--- src/rtl/fpu_pkg.sv ---
// Shared encodings for the FP execute pipeline: op codes, div/sqrt FSM states,
// and the per-stage control entry carried from E1 to E3.
package fpu_pkg;
  localparam int FC_W = 3;
  localparam int RN_W = 5;
  localparam int D_W  = 32;

  localparam logic [FC_W-1:0] FC_ADD  = 3'b000;
  localparam logic [FC_W-1:0] FC_SUB  = 3'b001;
  localparam logic [FC_W-1:0] FC_MUL  = 3'b010;
  localparam logic [FC_W-1:0] FC_DIV  = 3'b011;
  localparam logic [FC_W-1:0] FC_SQRT = 3'b100;

  typedef enum logic [1:0] {DS_IDLE, DS_BUSY, DS_DONE} ds_state_e;

  // Control carried per stage: write enable, destination, and the op kind.
  // The kind bits select the E3 result source.
  typedef struct packed {
    logic            w;
    logic [RN_W-1:0] n;
    logic            ar;   // add/sub/mul, result comes from the external datapath
    logic            ds;   // div/sqrt, result comes from the sequencer latch
  } stage_t;

  function automatic logic is_ds(input logic [FC_W-1:0] fc);
    return (fc == FC_DIV) || (fc == FC_SQRT);
  endfunction
endpackage

--- src/rtl/fpu_divsqrt_seq.sv ---
// Div/sqrt sequencer: launches the external core for the op frozen in E1,
// waits for its result with a timeout, and handles flush-driven aborts.
module fpu_divsqrt_seq
  import fpu_pkg::*;
#(
  parameter int DS_TIMEOUT = 64
) (
  input  logic           clk,
  input  logic           rst_n,
  input  logic           e1_ds_i,
  input  logic           flush_i,
  input  logic           ds_done_i,
  input  logic [D_W-1:0] ds_r_i,
  output ds_state_e      state_o,
  output logic           ds_start_o,
  output logic           ds_abort_o,
  output logic           kill_o,
  output logic           stall_o,
  output logic           ds_err_o,
  output logic [D_W-1:0] ds_res_o
);
  localparam int TW = $clog2(DS_TIMEOUT + 1);

  ds_state_e      state_q, state_d;
  logic [TW-1:0]  cnt_q, cnt_d;
  logic           err_q, err_d;
  logic [D_W-1:0] res_q, res_d;
  logic           busy, tmo;

  // Pulses are decoded from the current state so the core sees start/abort in
  // the same cycle the condition exists; flush always outranks a late ds_done.
  always_comb begin
    busy       = (state_q == DS_BUSY);
    tmo        = busy & ~flush_i & ~ds_done_i & (cnt_q == TW'(DS_TIMEOUT - 1));
    ds_start_o = (state_q == DS_IDLE) & e1_ds_i & ~flush_i;
    ds_abort_o = busy & (flush_i | tmo);
    kill_o     = ((state_q == DS_IDLE) & e1_ds_i & flush_i) | ds_abort_o;
    state_d    = state_q;
    cnt_d      = cnt_q;
    err_d      = err_q;
    res_d      = res_q;
    case (state_q)
      DS_IDLE: if (ds_start_o) begin
        state_d = DS_BUSY;
        cnt_d   = '0;
      end
      DS_BUSY: begin
        if (flush_i) state_d = DS_IDLE;
        else if (ds_done_i) begin
          state_d = DS_DONE;
          res_d   = ds_r_i;
        end else if (tmo) begin
          state_d = DS_IDLE;
          err_d   = 1'b1;
        end else cnt_d = cnt_q + TW'(1);
      end
      default: state_d = DS_IDLE;
    endcase
  end

  // Sequencer state, timeout counter, sticky error and result latch.
  always_ff @(posedge clk or negedge rst_n) begin
    if (!rst_n) begin
      state_q <= DS_IDLE;
      cnt_q   <= '0;
      err_q   <= 1'b0;
      res_q   <= '0;
    end else begin
      state_q <= state_d;
      cnt_q   <= cnt_d;
      err_q   <= err_d;
      res_q   <= res_d;
    end
  end

  assign state_o  = state_q;
  assign stall_o  = (state_q == DS_BUSY);
  assign ds_err_o = err_q;
  assign ds_res_o = res_q;
endmodule

--- src/rtl/fpu_exec_pipe_ctrl.sv ---
// FP execute pipeline control: E1/E2/E3 stage registers, operand forwarding
// select, E3 result mux, and hazard feedback to decode.
// Optional feature macro: FPU_STALL_CNT_EN enables the saturating stall counter.
module fpu_exec_pipe_ctrl
  import fpu_pkg::*;
#(
  parameter int DS_TIMEOUT = 64,
  parameter int CNT_W      = 32
) (
  input  logic             clk,
  input  logic             rst_n,
  input  logic             fpu_en,
  input  logic             flush,
  input  logic             fasmds,
  input  logic             wf,
  input  logic [2:0]       fc,
  input  logic [4:0]       fd,
  input  logic [31:0]      qfa,
  input  logic [31:0]      qfb,
  input  logic             fwdfa,
  input  logic             fwdfb,
  output logic [31:0]      e1a,
  output logic [31:0]      e1b,
  output logic [2:0]       e1c,
  input  logic [31:0]      arith_r,
  output logic             ds_start,
  output logic             ds_abort,
  input  logic             ds_done,
  input  logic [31:0]      ds_r,
  output logic [4:0]       e1n,
  output logic [4:0]       e2n,
  output logic [4:0]       e3n,
  output logic             e1w,
  output logic             e2w,
  output logic             e3w,
  output logic [31:0]      e3d,
  output logic             stall_div_sqrt,
  output logic             ds_err,
  output logic [CNT_W-1:0] stall_cnt
);
  stage_t           e1_q, e1_d, e2_q, e2_d, e3_q, e3_d;
  logic [D_W-1:0]   e1a_q, e1a_d, e1b_q, e1b_d, ds_res;
  logic [FC_W-1:0]  e1c_q, e1c_d;
  ds_state_e        ds_state;
  logic             kill, adv, load, new_ds;

  fpu_divsqrt_seq #(.DS_TIMEOUT(DS_TIMEOUT)) u_seq (
    .clk       (clk),
    .rst_n     (rst_n),
    .e1_ds_i   (e1_q.ds),
    .flush_i   (flush),
    .ds_done_i (ds_done),
    .ds_r_i    (ds_r),
    .state_o   (ds_state),
    .ds_start_o(ds_start),
    .ds_abort_o(ds_abort),
    .kill_o    (kill),
    .stall_o   (stall_div_sqrt),
    .ds_err_o  (ds_err),
    .ds_res_o  (ds_res)
  );

  // E1 advances unless it holds a div/sqrt that has not reached DONE; a frozen
  // E1 sends bubbles into E2 while E2->E3 keeps draining.
  always_comb begin
    adv    = ~e1_q.ds | (ds_state == DS_DONE);
    load   = fpu_en & ~flush;
    new_ds = fasmds & is_ds(fc);
    e1_d   = e1_q;
    e1a_d  = e1a_q;
    e1b_d  = e1b_q;
    e1c_d  = e1c_q;
    e2_d   = '0;
    e3_d   = e2_q;
    if (adv) begin
      e2_d  = e1_q;
      e1_d  = '0;
      e1a_d = '0;
      e1b_d = '0;
      e1c_d = '0;
      if (load) begin
        e1_d.w  = wf & fasmds;
        e1_d.n  = fd;
        e1_d.ds = new_ds;
        e1_d.ar = fasmds & ~new_ds;
        e1a_d   = fwdfa ? e3d : qfa;
        e1b_d   = fwdfb ? e3d : qfb;
        e1c_d   = (fc > FC_SQRT) ? FC_ADD : fc;
      end
    end else if (kill) begin
      e1_d  = '0;
      e1a_d = '0;
      e1b_d = '0;
      e1c_d = '0;
    end
  end

  // Stage registers.
  always_ff @(posedge clk or negedge rst_n) begin
    if (!rst_n) begin
      e1_q  <= '0;
      e2_q  <= '0;
      e3_q  <= '0;
      e1a_q <= '0;
      e1b_q <= '0;
      e1c_q <= '0;
    end else begin
      e1_q  <= e1_d;
      e2_q  <= e2_d;
      e3_q  <= e3_d;
      e1a_q <= e1a_d;
      e1b_q <= e1b_d;
      e1c_q <= e1c_d;
    end
  end

  assign e3d = e3_q.ar ? arith_r : (e3_q.ds ? ds_res : '0);
  assign e1a = e1a_q;
  assign e1b = e1b_q;
  assign e1c = e1c_q;
  assign e1n = e1_q.n;
  assign e2n = e2_q.n;
  assign e3n = e3_q.n;
  assign e1w = e1_q.w;
  assign e2w = e2_q.w;
  assign e3w = e3_q.w;

`ifdef FPU_STALL_CNT_EN
  logic [CNT_W-1:0] stall_cnt_q, stall_cnt_d;

  // Count stalled cycles, holding at all-ones.
  always_comb begin
    stall_cnt_d = stall_cnt_q;
    if (stall_div_sqrt && !(&stall_cnt_q)) stall_cnt_d = stall_cnt_q + CNT_W'(1);
  end

  // Stall counter register.
  always_ff @(posedge clk or negedge rst_n) begin
    if (!rst_n) stall_cnt_q <= '0;
    else        stall_cnt_q <= stall_cnt_d;
  end

  assign stall_cnt = stall_cnt_q;
`else
  assign stall_cnt = '0;
`endif
endmodule

--- config.mk ---
export PLATFORM = ihp-sg13g2
export DESIGN_NAME = fpu_exec_pipe_ctrl
export DESIGN_NICKNAME = d
export VERILOG_FILES = /design/src/rtl/fpu_pkg.sv /design/src/rtl/fpu_divsqrt_seq.sv /design/src/rtl/fpu_exec_pipe_ctrl.sv
export SDC_FILE = /design/constraint.sdc
export NUM_CORES = 1
export LEC_CHECK = 0
export BUFFER_PORTS_ARGS = -buffer_cell sg13g2_buf_2
export CORE_UTILIZATION = 49
export DETAILED_ROUTE_END_ITERATION = 8
export GPL_TIMING_DRIVEN = 1
export PLACE_DENSITY = 0.82
export SETUP_SLACK_MARGIN = 0.05
export SLEW_MARGIN = 20
export SYNTH_ARGS = -nofsm -noshare
export SYNTH_HDL_FRONTEND = slang
export SYNTH_SLANG_ARGS = --single-unit
export TNS_END_PERCENT = 100
--- constraint.sdc ---
create_clock -name clk -period 1.5 [get_ports clk]
set_clock_uncertainty 0.05 [all_clocks]
set_input_delay 0.15 -clock clk [delete_from_list [all_inputs] [get_ports clk]]
set_output_delay 0.15 -clock clk [all_outputs]
set_load 0.005 [all_outputs]
==> impl_metrics.toml, run 1 <==
[logic_synthesis]
syn-cell-area_mm2 = 0.0115
yosys-top-cells-area = "dfrbpq_1 56%, a22oi_1 10%, a21oi_1 5.4%"
synth_top_cell_by_area = "dfrbpq_1"
synth.most_common_cell = "dfrbpq_1"
netlist_top_cells_count = "133 x dfrbpq_1, 112 x inv_1, 106 x a22oi_1"
ys_seq_area_share_pct = 56.5
yosys.area.top_type_share_pct = 56.5
syn-instance-count = 672
yosys_warnings = 1
postSynthAreaPerCell_um2 = 17.2
synth_top_flop_cell = "dfrbpq_1"
yosysUniqueCellTypes = 30
ys_seq_elements = 133

[setup_path]
cp-startpoint = "u_seq.cnt_q[5]"
r2r_slack_ns = 0.14
r2r_start = "u_seq.state_o[1]"
setup.worst_path.class = "reg2out"
arrival_ns = 1.18
worstRegToRegCells = 7
required_ns = 1.30
r2r-end = "e1b[31]"
worst_setup_path_start_kind = "flop"
critPathCaptureType = "output port"
path_max_fanout = 4

[sta]
min_period_ns = 1.38
setup_ws_ns = 0.125
drv_slew = 0
final_hold_viol_count = 0
drv_fanout = 1
slew_headroom_pct = 88.7
fin_setup_tns_ns = 0
setup-violations-final = 0
tightestPinTransition_ns = 0.284
rsz0062_at_grt = "false"
final.period_utilization_pct = 91.7
max_clock_freq_ghz = 0.727

[floorplanning]
rows = 40
start_util_pct = 49.8
nWellTaps = 0
dieArea_mm2 = 0.0355
die_h_um = 188
core_mm2 = 0.0232
ios = 298
die_w_um = 188

[power_and_ir_drop]
power_density_mw_per_mm2 = 633
p_seq_share_pct = 50.4
clkPwrFrac_pct = 41.5
switching_share_pct = 17.0
internal_power_mw = 8.92
p_leak_nw = 552
p_comb_share_pct = 8.1
power.switching_mw = 1.82
irDropWorstVdd_mv = 14.4

[final_layout]
utilization_pct = 73.2
multi_input_area_mm2 = 0.00341
num-nets-final = 1263
antennaDiodeCount = 0
synthToLayoutAreaGrowth_pct = 46.9
fill_cells = 958
regArea_mm2 = 0.00652
final_layout_size_suffix_gt1_share_pct = 31.0
instances_no_fill = 1121

[place]
gp_congestion = 0.660
place_inst = 978
place_ws_ns = 0.158
portBuffers = 265
hpwl_um = 23700

[cts]
clock_sinks = 133
root_buffer = "buf_8"
cts_tree = "built"
cts_inserted_buffers = 49
cts_htree_levels = 5
worstSkewPairLatency_ns = 0.37
clk_pin_slew_ns = 0.03
max-clock-path-buffers = 3

[outcome]
status = "finished, violations left"
violations = "max-fanout violations"

[drt]
drt-initial-drc-count = 528
dr.pass1.iters = 5
wl_metal4_um = 2100
drt_wl_total_um = 33600
metal3WireLength_um = 14100
drc_errors = 0
metal2_length_um = 17400
wl_per_cell_um = 30.0
vias = 6545
ant_nets = 0
routed_via_density = 5.84

[grt]
grt_start_max_net_pins = 17
grt_pass1_wl_um = 49100
gr-total-overflow = 0
grt_pass1_vias = 6439
track_usage_pct = 12.3
grt_antenna_before_repair = 0

[min_path]
worst_hold_startpoint = "qfb[15]"
min_to = "e1b[15]"
hold_path.class = "in2reg"
hold_depth = 5

[job]
drv_cap = 0
how the worst max path moves through the flow:
stage	end	slack, ns	depth (start not counted)
global route	ds_abort	0.05	5
detailed placement	e1a[27]	0.16	7
floorplan	e1a[0]	0.37	9
finish	ds_abort	0.12	5
CTS	e3d[1]	0.02	6
global placement	e1a[24]	0.23	7
routing by layer:
layer	GRT usage [%]	up-vias	share of wire (%)
Metal5	0	-	0.18
Metal4	0.653	7	6.2
Metal3	18.1	321	42
Metal2	32.0	3032	52
Metal1	-	3185	-
registers in the layout (all words and copies together) (netlist names), 2 cells and up:
register / cells
e1a: 32
e2_q: 2
u_seq.ds_res_o: 32
e3n: 5
e1n: 5
u_seq.state_o: 2
e2n: 5
u_seq.cnt_q: 7
e1_q: 2
e1b: 32
e3_q: 2
e1c: 3
logic make-up (layout without fill, tap and decap cells):
family                 count (synthesis)  count (layout)  share of synthesized area [%]
flip-flops                           133             133                           56.5
buffers and inverters                206             624                           13.9
AND/OR/NAND/NOR                      111             111                           7.88
other                                  1              32                         0.0629
AO/OA/AOI/OAI                        189             189                           16.6
multiplexers                          32              32                           5.03
through the flow:
| stage | total power, mW | instance area, um2 | hold WS (ns) |
|---|---|---|---|
| floorplan | 5.77 | 11800 | 0.134 |
| global placement | 6.13 | 14000 | 0.136 |
| detailed placement | 6.15 | 14000 | 0.137 |
| CTS | 10.7 | 16800 | 0.00127 |
| global route | 11.0 | 17000 | 0.00458 |
| finish | 10.7 | 17000 | 0.0148 |
power groups by stage:
stage	clock network [mW]	logic, mW	registers, mW
floorplan	0	0.385	5.39
global placement	0	0.698	5.43
detailed placement	0	0.710	5.44
CTS	4.47	0.840	5.40
global route	4.67	0.949	5.43
finish	4.45	0.874	5.41
worst max-delay path: stages (launching register included):
cell	delay, ns
dfrbpq_1	0.21
nand3b_1	0.18
nor2_2	0.13
a21oi_1	0.09
nor2_1	0.09
buf_2	0.10
timing repair:
action / CTS / global route
hold buffers: 75 / 0
setup endpoints to repair: 27 / 31
hold endpoints to repair: 76 / 0
pin swaps: 6 / 10
gates resized for setup: 4 / 14
setup buffers: 6 / 8
area by class of cell:
| class | count | area share [%] |
|---|---|---|
| clock buffers | 49 | 8.87 |
| tie cells | 32 | 1.37 |
| flip-flops and latches | 133 | 38.5 |
| multi-input cells | 332 | 20.1 |
| clock inverters | 5 | 0.161 |
| repair buffers | 458 | 27.4 |
| inverters | 112 | 3.60 |
cell usage in the layout, fill, tap and decap left out, types with 2 or more instances in the layout:
master and count:
buf_2 280, dfrbpq_1 129, inv_1 117, a22oi_1 106
buf_1 93, dlygate4sd3_1 75, nor2_1 70, a21oi_1 69
buf_8 39, mux2_1 32, tielo 32, buf_16 16
and2_1 11, o21ai_1 11, nand2b_1 6, nor3_1 4
dfrbpq_2 4, buf_4 4, nand3b_1 3, nand2_1 3
nand3_1 3, or2_1 2, nor2b_1 2
(Power assumes the default switching activity.)
==> run 2, diff against run 1 <==
CORE_ASPECT_RATIO = 1.2   (was not set)
GPL_ROUTABILITY_DRIVEN = 0   (was not set)
==> run 2 against run 1 <==
The run still ends with max-fanout violations unresolved. Setup slack got worse by 0.024 ns. Die area is 0.13% higher. Maximum frequency decreased by 1.7%. Routed wire length rose by 4.2%. Final area is 1.8% higher. Global-route usage up 0.53 points. Worst hold slack better by 0.00063 ns. Critical path depth grew 2. Total power rose by 0.17%. Critical path type unchanged.
==> impl_metrics.toml, run 2 (synthesis gave the netlist of run 1 again) <==
[outcome]
status = "finished, violations left"
violations = "max-fanout violations"

[min_path]
min_to = "e1a[23]"
hold_path.class = "in2reg"
hold_depth = 5
worst_hold_startpoint = "qfa[23]"

[drt]
ant_nets = 0
wl_metal4_um = 2780
routed_via_density = 5.93
metal3WireLength_um = 13900
top_layer = "Metal4"
drt-initial-drc-count = 553
dr.pass1.iters = 4
vias = 6805
drc_errors = 0
metal2_length_um = 18300
drt_wl_total_um = 35000
wl_per_cell_um = 30.5

[cts]
cts_htree_levels = 5
clock_sinks = 133
cts_tree = "built"
worstSkewPairLatency_ns = 0.36
max-clock-path-buffers = 3
root_buffer = "buf_8"
clk_pin_slew_ns = 0.02
cts_inserted_buffers = 49

[setup_path]
critPathMaxStageDelay_ns = 0.21
path_max_fanout = 8
setup.worst_path.class = "reg2out"
r2r_slack_ns = 0.12
worst_setup_path_start_kind = "flop"
cp_top_family = "buffers and inverters"
worstRegToRegCells = 5
r2r-end = "u_seq.ds_res_o[20]"
worst-path-buf-inv = 5
critPathCaptureType = "output port"
critPathSlowestCell = "dfrbpq_2"
required_ns = 1.30
worstPathCellList = "nor2b_2 > buf_2 > buf_8 > buf_8 > a22oi_1 > inv_1 > buf_2"
arrival_ns = 1.20
r2r_start = "u_seq.state_o[1]"

[sta]
final_hold_viol_count = 0
drv_slew = 0
min_period_ns = 1.40
fin_setup_tns_ns = 0
drv_fanout = 1
rsz0062_at_grt = "true"
max_clock_freq_ghz = 0.715
tightestPinTransition_ns = 0.249
slew_headroom_pct = 90.1
final.period_utilization_pct = 93.3
setup-violations-final = 0

[floorplanning]
die_h_um = 203
die_w_um = 175
nWellTaps = 0
rows = 44
ios = 298
start_util_pct = 49.7
core_mm2 = 0.0232
dieArea_mm2 = 0.0356

[power_and_ir_drop]
irDropWorstVdd_mv = 15.3
power_mw = 10.8
power_density_mw_per_mm2 = 624
p_leak_nw = 559

[grt]
gr-total-overflow = 0
grt_antenna_before_repair = 0
track_usage_pct = 12.8
grt_start_max_net_pins = 17
grt_pass1_wl_um = 50700
grt_pass1_vias = 6524

[place]
portBuffers = 265
hpwl_um = 24600

[final_layout]
layout_commonest_cell = "buf_2"
final_layout_size_suffix_gt1_share_pct = 30.0
antennaDiodeCount = 0
mostFrequentLayoutCells = "278 x buf_2, 131 x dfrbpq_1, 117 x inv_1"
synthToLayoutAreaGrowth_pct = 49.5
fill_cells = 873
num-nets-final = 1290

[job]
drv_cap = 0
[run 2: cell types whose count changed in the layout (fill, tap and decap cells not counted)]
| cell | change |
|---|---|
| dfrbpq_1 | +2 |
| dlygate4sd3_1 | +15 |
| buf_2 | -2 |
| buf_8 | -3 |
| buf_1 | +14 |
| dfrbpq_2 | -2 |
| buf_4 | +3 |
[run 2: stage by stage]
step | hold slack, ns | worst slack (ns) | std cells | cell area [um2] | util [%]
3_3_place_gp | 0.142 | 0.187 | 980 | 14000 | 60.3
2_1_floorplan | 0.134 | 0.369 | 703 | 11800 | -
6_report | 0.0154 | 0.101 | 1148 | 17200 | 74.2
4_1_cts | 0.000824 | 0.0593 | 1126 | 17000 | 73.3
5_1_grt | 0.00764 | 0.00303 | 1148 | 17200 | 74.2
3_5_place_dp | 0.143 | 0.166 | 980 | 14000 | 60.3
[run 2: power by group]
group	switching [mW]	internal, mW
clock	1.29	3.16
sequential	0.132	5.27
combinational	0.403	0.502
[run 2: worst max path at each step]
stage | start | endpoint | slack, ns | cells after the start
2_1_floorplan | u_seq.cnt_q[0] | e1a[0] | 0.37 | 9
3_3_place_gp | u_seq.state_o[1] | u_seq.ds_res_o[21] | 0.19 | 5
3_5_place_dp | u_seq.state_o[1] | u_seq.ds_res_o[13] | 0.17 | 5
4_1_cts | u_seq.cnt_q[1] | ds_abort | 0.06 | 5
5_1_grt | u_seq.cnt_q[3] | ds_abort | 0.003 | 5
6_report | e3_q[1] | e3d[6] | 0.10 | 7
[run 2: metal layers]
layer | vias to the layer above | global-route usage [%]
Metal3 | 380 | 17.5
Metal4 | 0 | 1.20
Metal1 | 3236 | -
Metal5 | - | 0
Metal2 | 3189 | 34.7
[run 2: final cells by class]
class                           count  area (um2)  share of cell area [%]
Clock inverter                      5        27.2                   0.158
Inverter                          112         610                    3.53
Timing Repair Buffer              485        4940                    28.6
Sequential cell                   133        6520                    37.8
Clock buffer                       49        1500                    8.72
Tie cell                           32         232                    1.35
Multi-Input combinational cell    332        3410                    19.8
[run 2: what timing repair did]
item	4_1_cts	5_1_grt
gates resized for setup	4	7
hold buffers	89	1
setup buffers	3	21
pin swaps	3	13
setup endpoints to repair	19	32
endpoints found under the hold margin	89	1
[run 2: worst register-to-register path, stage delays in order (launching register included)]
cell and delay, ns:
dfrbpq_1 0.20, nand2b_1 0.19, nor3_1 0.22, buf_2 0.19, buf_2 0.20, mux2_1 0.21
==> run 3, diff against run 2 <==
ABC_CLOCK_PERIOD_IN_PS = 1600   (was not set)
clock period = 1.6 ns   (was 1.5 ns; I/O delays follow)
==> run 3 against run 2 <==
The flow still finishes with violations (max-fanout violations). Clock power is 6.3% lower. Cell count is 4.7% lower. Via count fell by 4.4%. Non-clock buffer count decreased by 54. Critical path type unchanged. Final area down 3.9%. Total power decreased by 6.9%. Register-to-register slack gained 0.05 ns. Count of clock-buffer cells in the layout is the same. Combinational power decreased by 14%. Routed wire length down 7.7%.
==> impl_metrics.toml, run 3 (synthesis gave the netlist of run 1 again) <==
[outcome]
status = "finished, violations left"
violations = "max-fanout violations"

[power_and_ir_drop]
p_seq_share_pct = 50.6
clkPwrFrac_pct = 41.6
power_density_mw_per_mm2 = 604
switching_share_pct = 16.8
power.switching_mw = 1.69
irDropWorstVdd_mv = 10.5
internal_power_mw = 8.33
p_leak_nw = 570
p_comb_share_pct = 7.8

[place]
portBuffers = 265
place_inst = 971
hpwl_um = 24000

[sta]
max_clock_freq_ghz = 0.681
final.period_utilization_pct = 91.7
rsz0062_at_grt = "true"
min_period_ns = 1.47
drv_fanout = 1
fin_setup_tns_ns = 0
setup-violations-final = 0
drv_slew = 0
final_hold_viol_count = 0
slew_headroom_pct = 89.3
tightestPinTransition_ns = 0.269

[setup_path]
worstPathCellList = "nor2b_2 > buf_8 > buf_2 > a22oi_1 > inv_1 > buf_2"
critPathSlowestCell = "dfrbpq_1"
critPathMaxStageDelay_ns = 0.26
setup.worst_path.class = "reg2out"
required_ns = 1.39
worst_setup_path_start_kind = "flop"
r2r_slack_ns = 0.17
path_max_fanout = 8
critPathCaptureType = "output port"
path_common_cell = "buf_2"
arrival_ns = 1.26

[grt]
grt_pass1_wl_um = 48000
grt_antenna_before_repair = 0
grt_pass1_vias = 6367
grt_start_max_net_pins = 17
gr-total-overflow = 0
track_usage_pct = 12.0

[cts]
worstSkewPairLatency_ns = 0.36
max-clock-path-buffers = 3
clock_sinks = 133
cts_tree = "built"
clk_pin_slew_ns = 0.03
cts_htree_levels = 5
cts_inserted_buffers = 49
root_buffer = "buf_8"

[drt]
drt_wl_total_um = 32300
dr.pass1.iters = 4
wl_per_cell_um = 29.6
drt-initial-drc-count = 475
routed_via_density = 5.95
drc_errors = 0
ant_nets = 0
vias = 6505

[job]
drv_cap = 0

[final_layout]
synthToLayoutAreaGrowth_pct = 43.7
layout_commonest_cell = "buf_2"
final_layout_size_suffix_gt1_share_pct = 31.4
mostFrequentLayoutCells = "281 x buf_2, 133 x dfrbpq_1, 117 x inv_1"
instances_no_fill = 1094
antennaDiodeCount = 0
num-nets-final = 1236

[min_path]
hold_path.class = "in2reg"

[floorplanning]
die_w_um = 175
die_h_um = 203
nWellTaps = 0
rows = 44
dieArea_mm2 = 0.0356
ios = 298
core_mm2 = 0.0232
start_util_pct = 49.7
[run 3: path summary, 6_finish.rpt]
path,start,endpoint,cells after the start
max in group asynchronous,rst_n,e2n[3],4
hold reg to reg,e2_q[0],e3_q[0],0
hold / removal,qfb[28],e1b[28],5
min in group asynchronous,rst_n,e1b[23],2
setup reg to reg,u_seq.state_o[1],e1b[18],7
setup / recovery,e3_q[1],e3d[21],6
[run 3: stage by stage]
step	util, %	power (mW)	instance area, um2	worst slack [ns]	hold slack (ns)
floorplan	-	5.41	11800	0.469	0.134
global placement	60.1	5.72	14000	0.271	0.134
detailed placement	60.1	5.75	14000	0.216	0.134
CTS	71.1	10.0	16500	0.0720	0.00000464
global route	71.4	10.3	16600	0.0263	0.000623
finish	71.4	10.0	16600	0.132	0.0193
[run 3: worst max-delay path: cells and delay by family, from the launching register on]
| family | cells | cell delay (ns) |
|---|---|---|
| buf+inv | 4 | 0.36 |
| flops | 1 | 0.26 |
| compound gates | 1 | 0.18 |
| simple gates | 1 | 0.08 |
[run 3: power by group through the flow]
stage | registers, mW | clock network [mW] | logic (mW)
floorplan | 5.05 | 0 | 0.361
finish | 5.07 | 4.17 | 0.780
global placement | 5.08 | 0 | 0.640
global route | 5.09 | 4.37 | 0.850
detailed placement | 5.09 | 0 | 0.657
CTS | 5.06 | 4.18 | 0.757
[run 3: cell type report]
class / instances / area [um2]
timing repair buffer: 431 / 4280
tie: 32 / 232
sequential: 133 / 6520
fill: 989 / 6650
clock inverter: 5 / 27.2
inverter: 112 / 610
clock buffer: 49 / 1500
multi-input combinational: 332 / 3410
[run 3: routing by layer]
metal | global-route usage [%] | wire (um) | up-vias
Metal1 | - | - | 3135
Metal2 | 31.9 | 16900 | 3048
Metal3 | 17.1 | 13200 | 322
Metal4 | 0.821 | 2260 | 0
Metal5 | 0 | 0 | -
[run 3: what timing repair did]
item	4_1_cts	5_1_grt
setup buffers	1	6
pin swaps	1	4
setup endpoints to repair	16	26
hold endpoints to repair	64	0
hold buffers	62	0
resized for setup	2	5
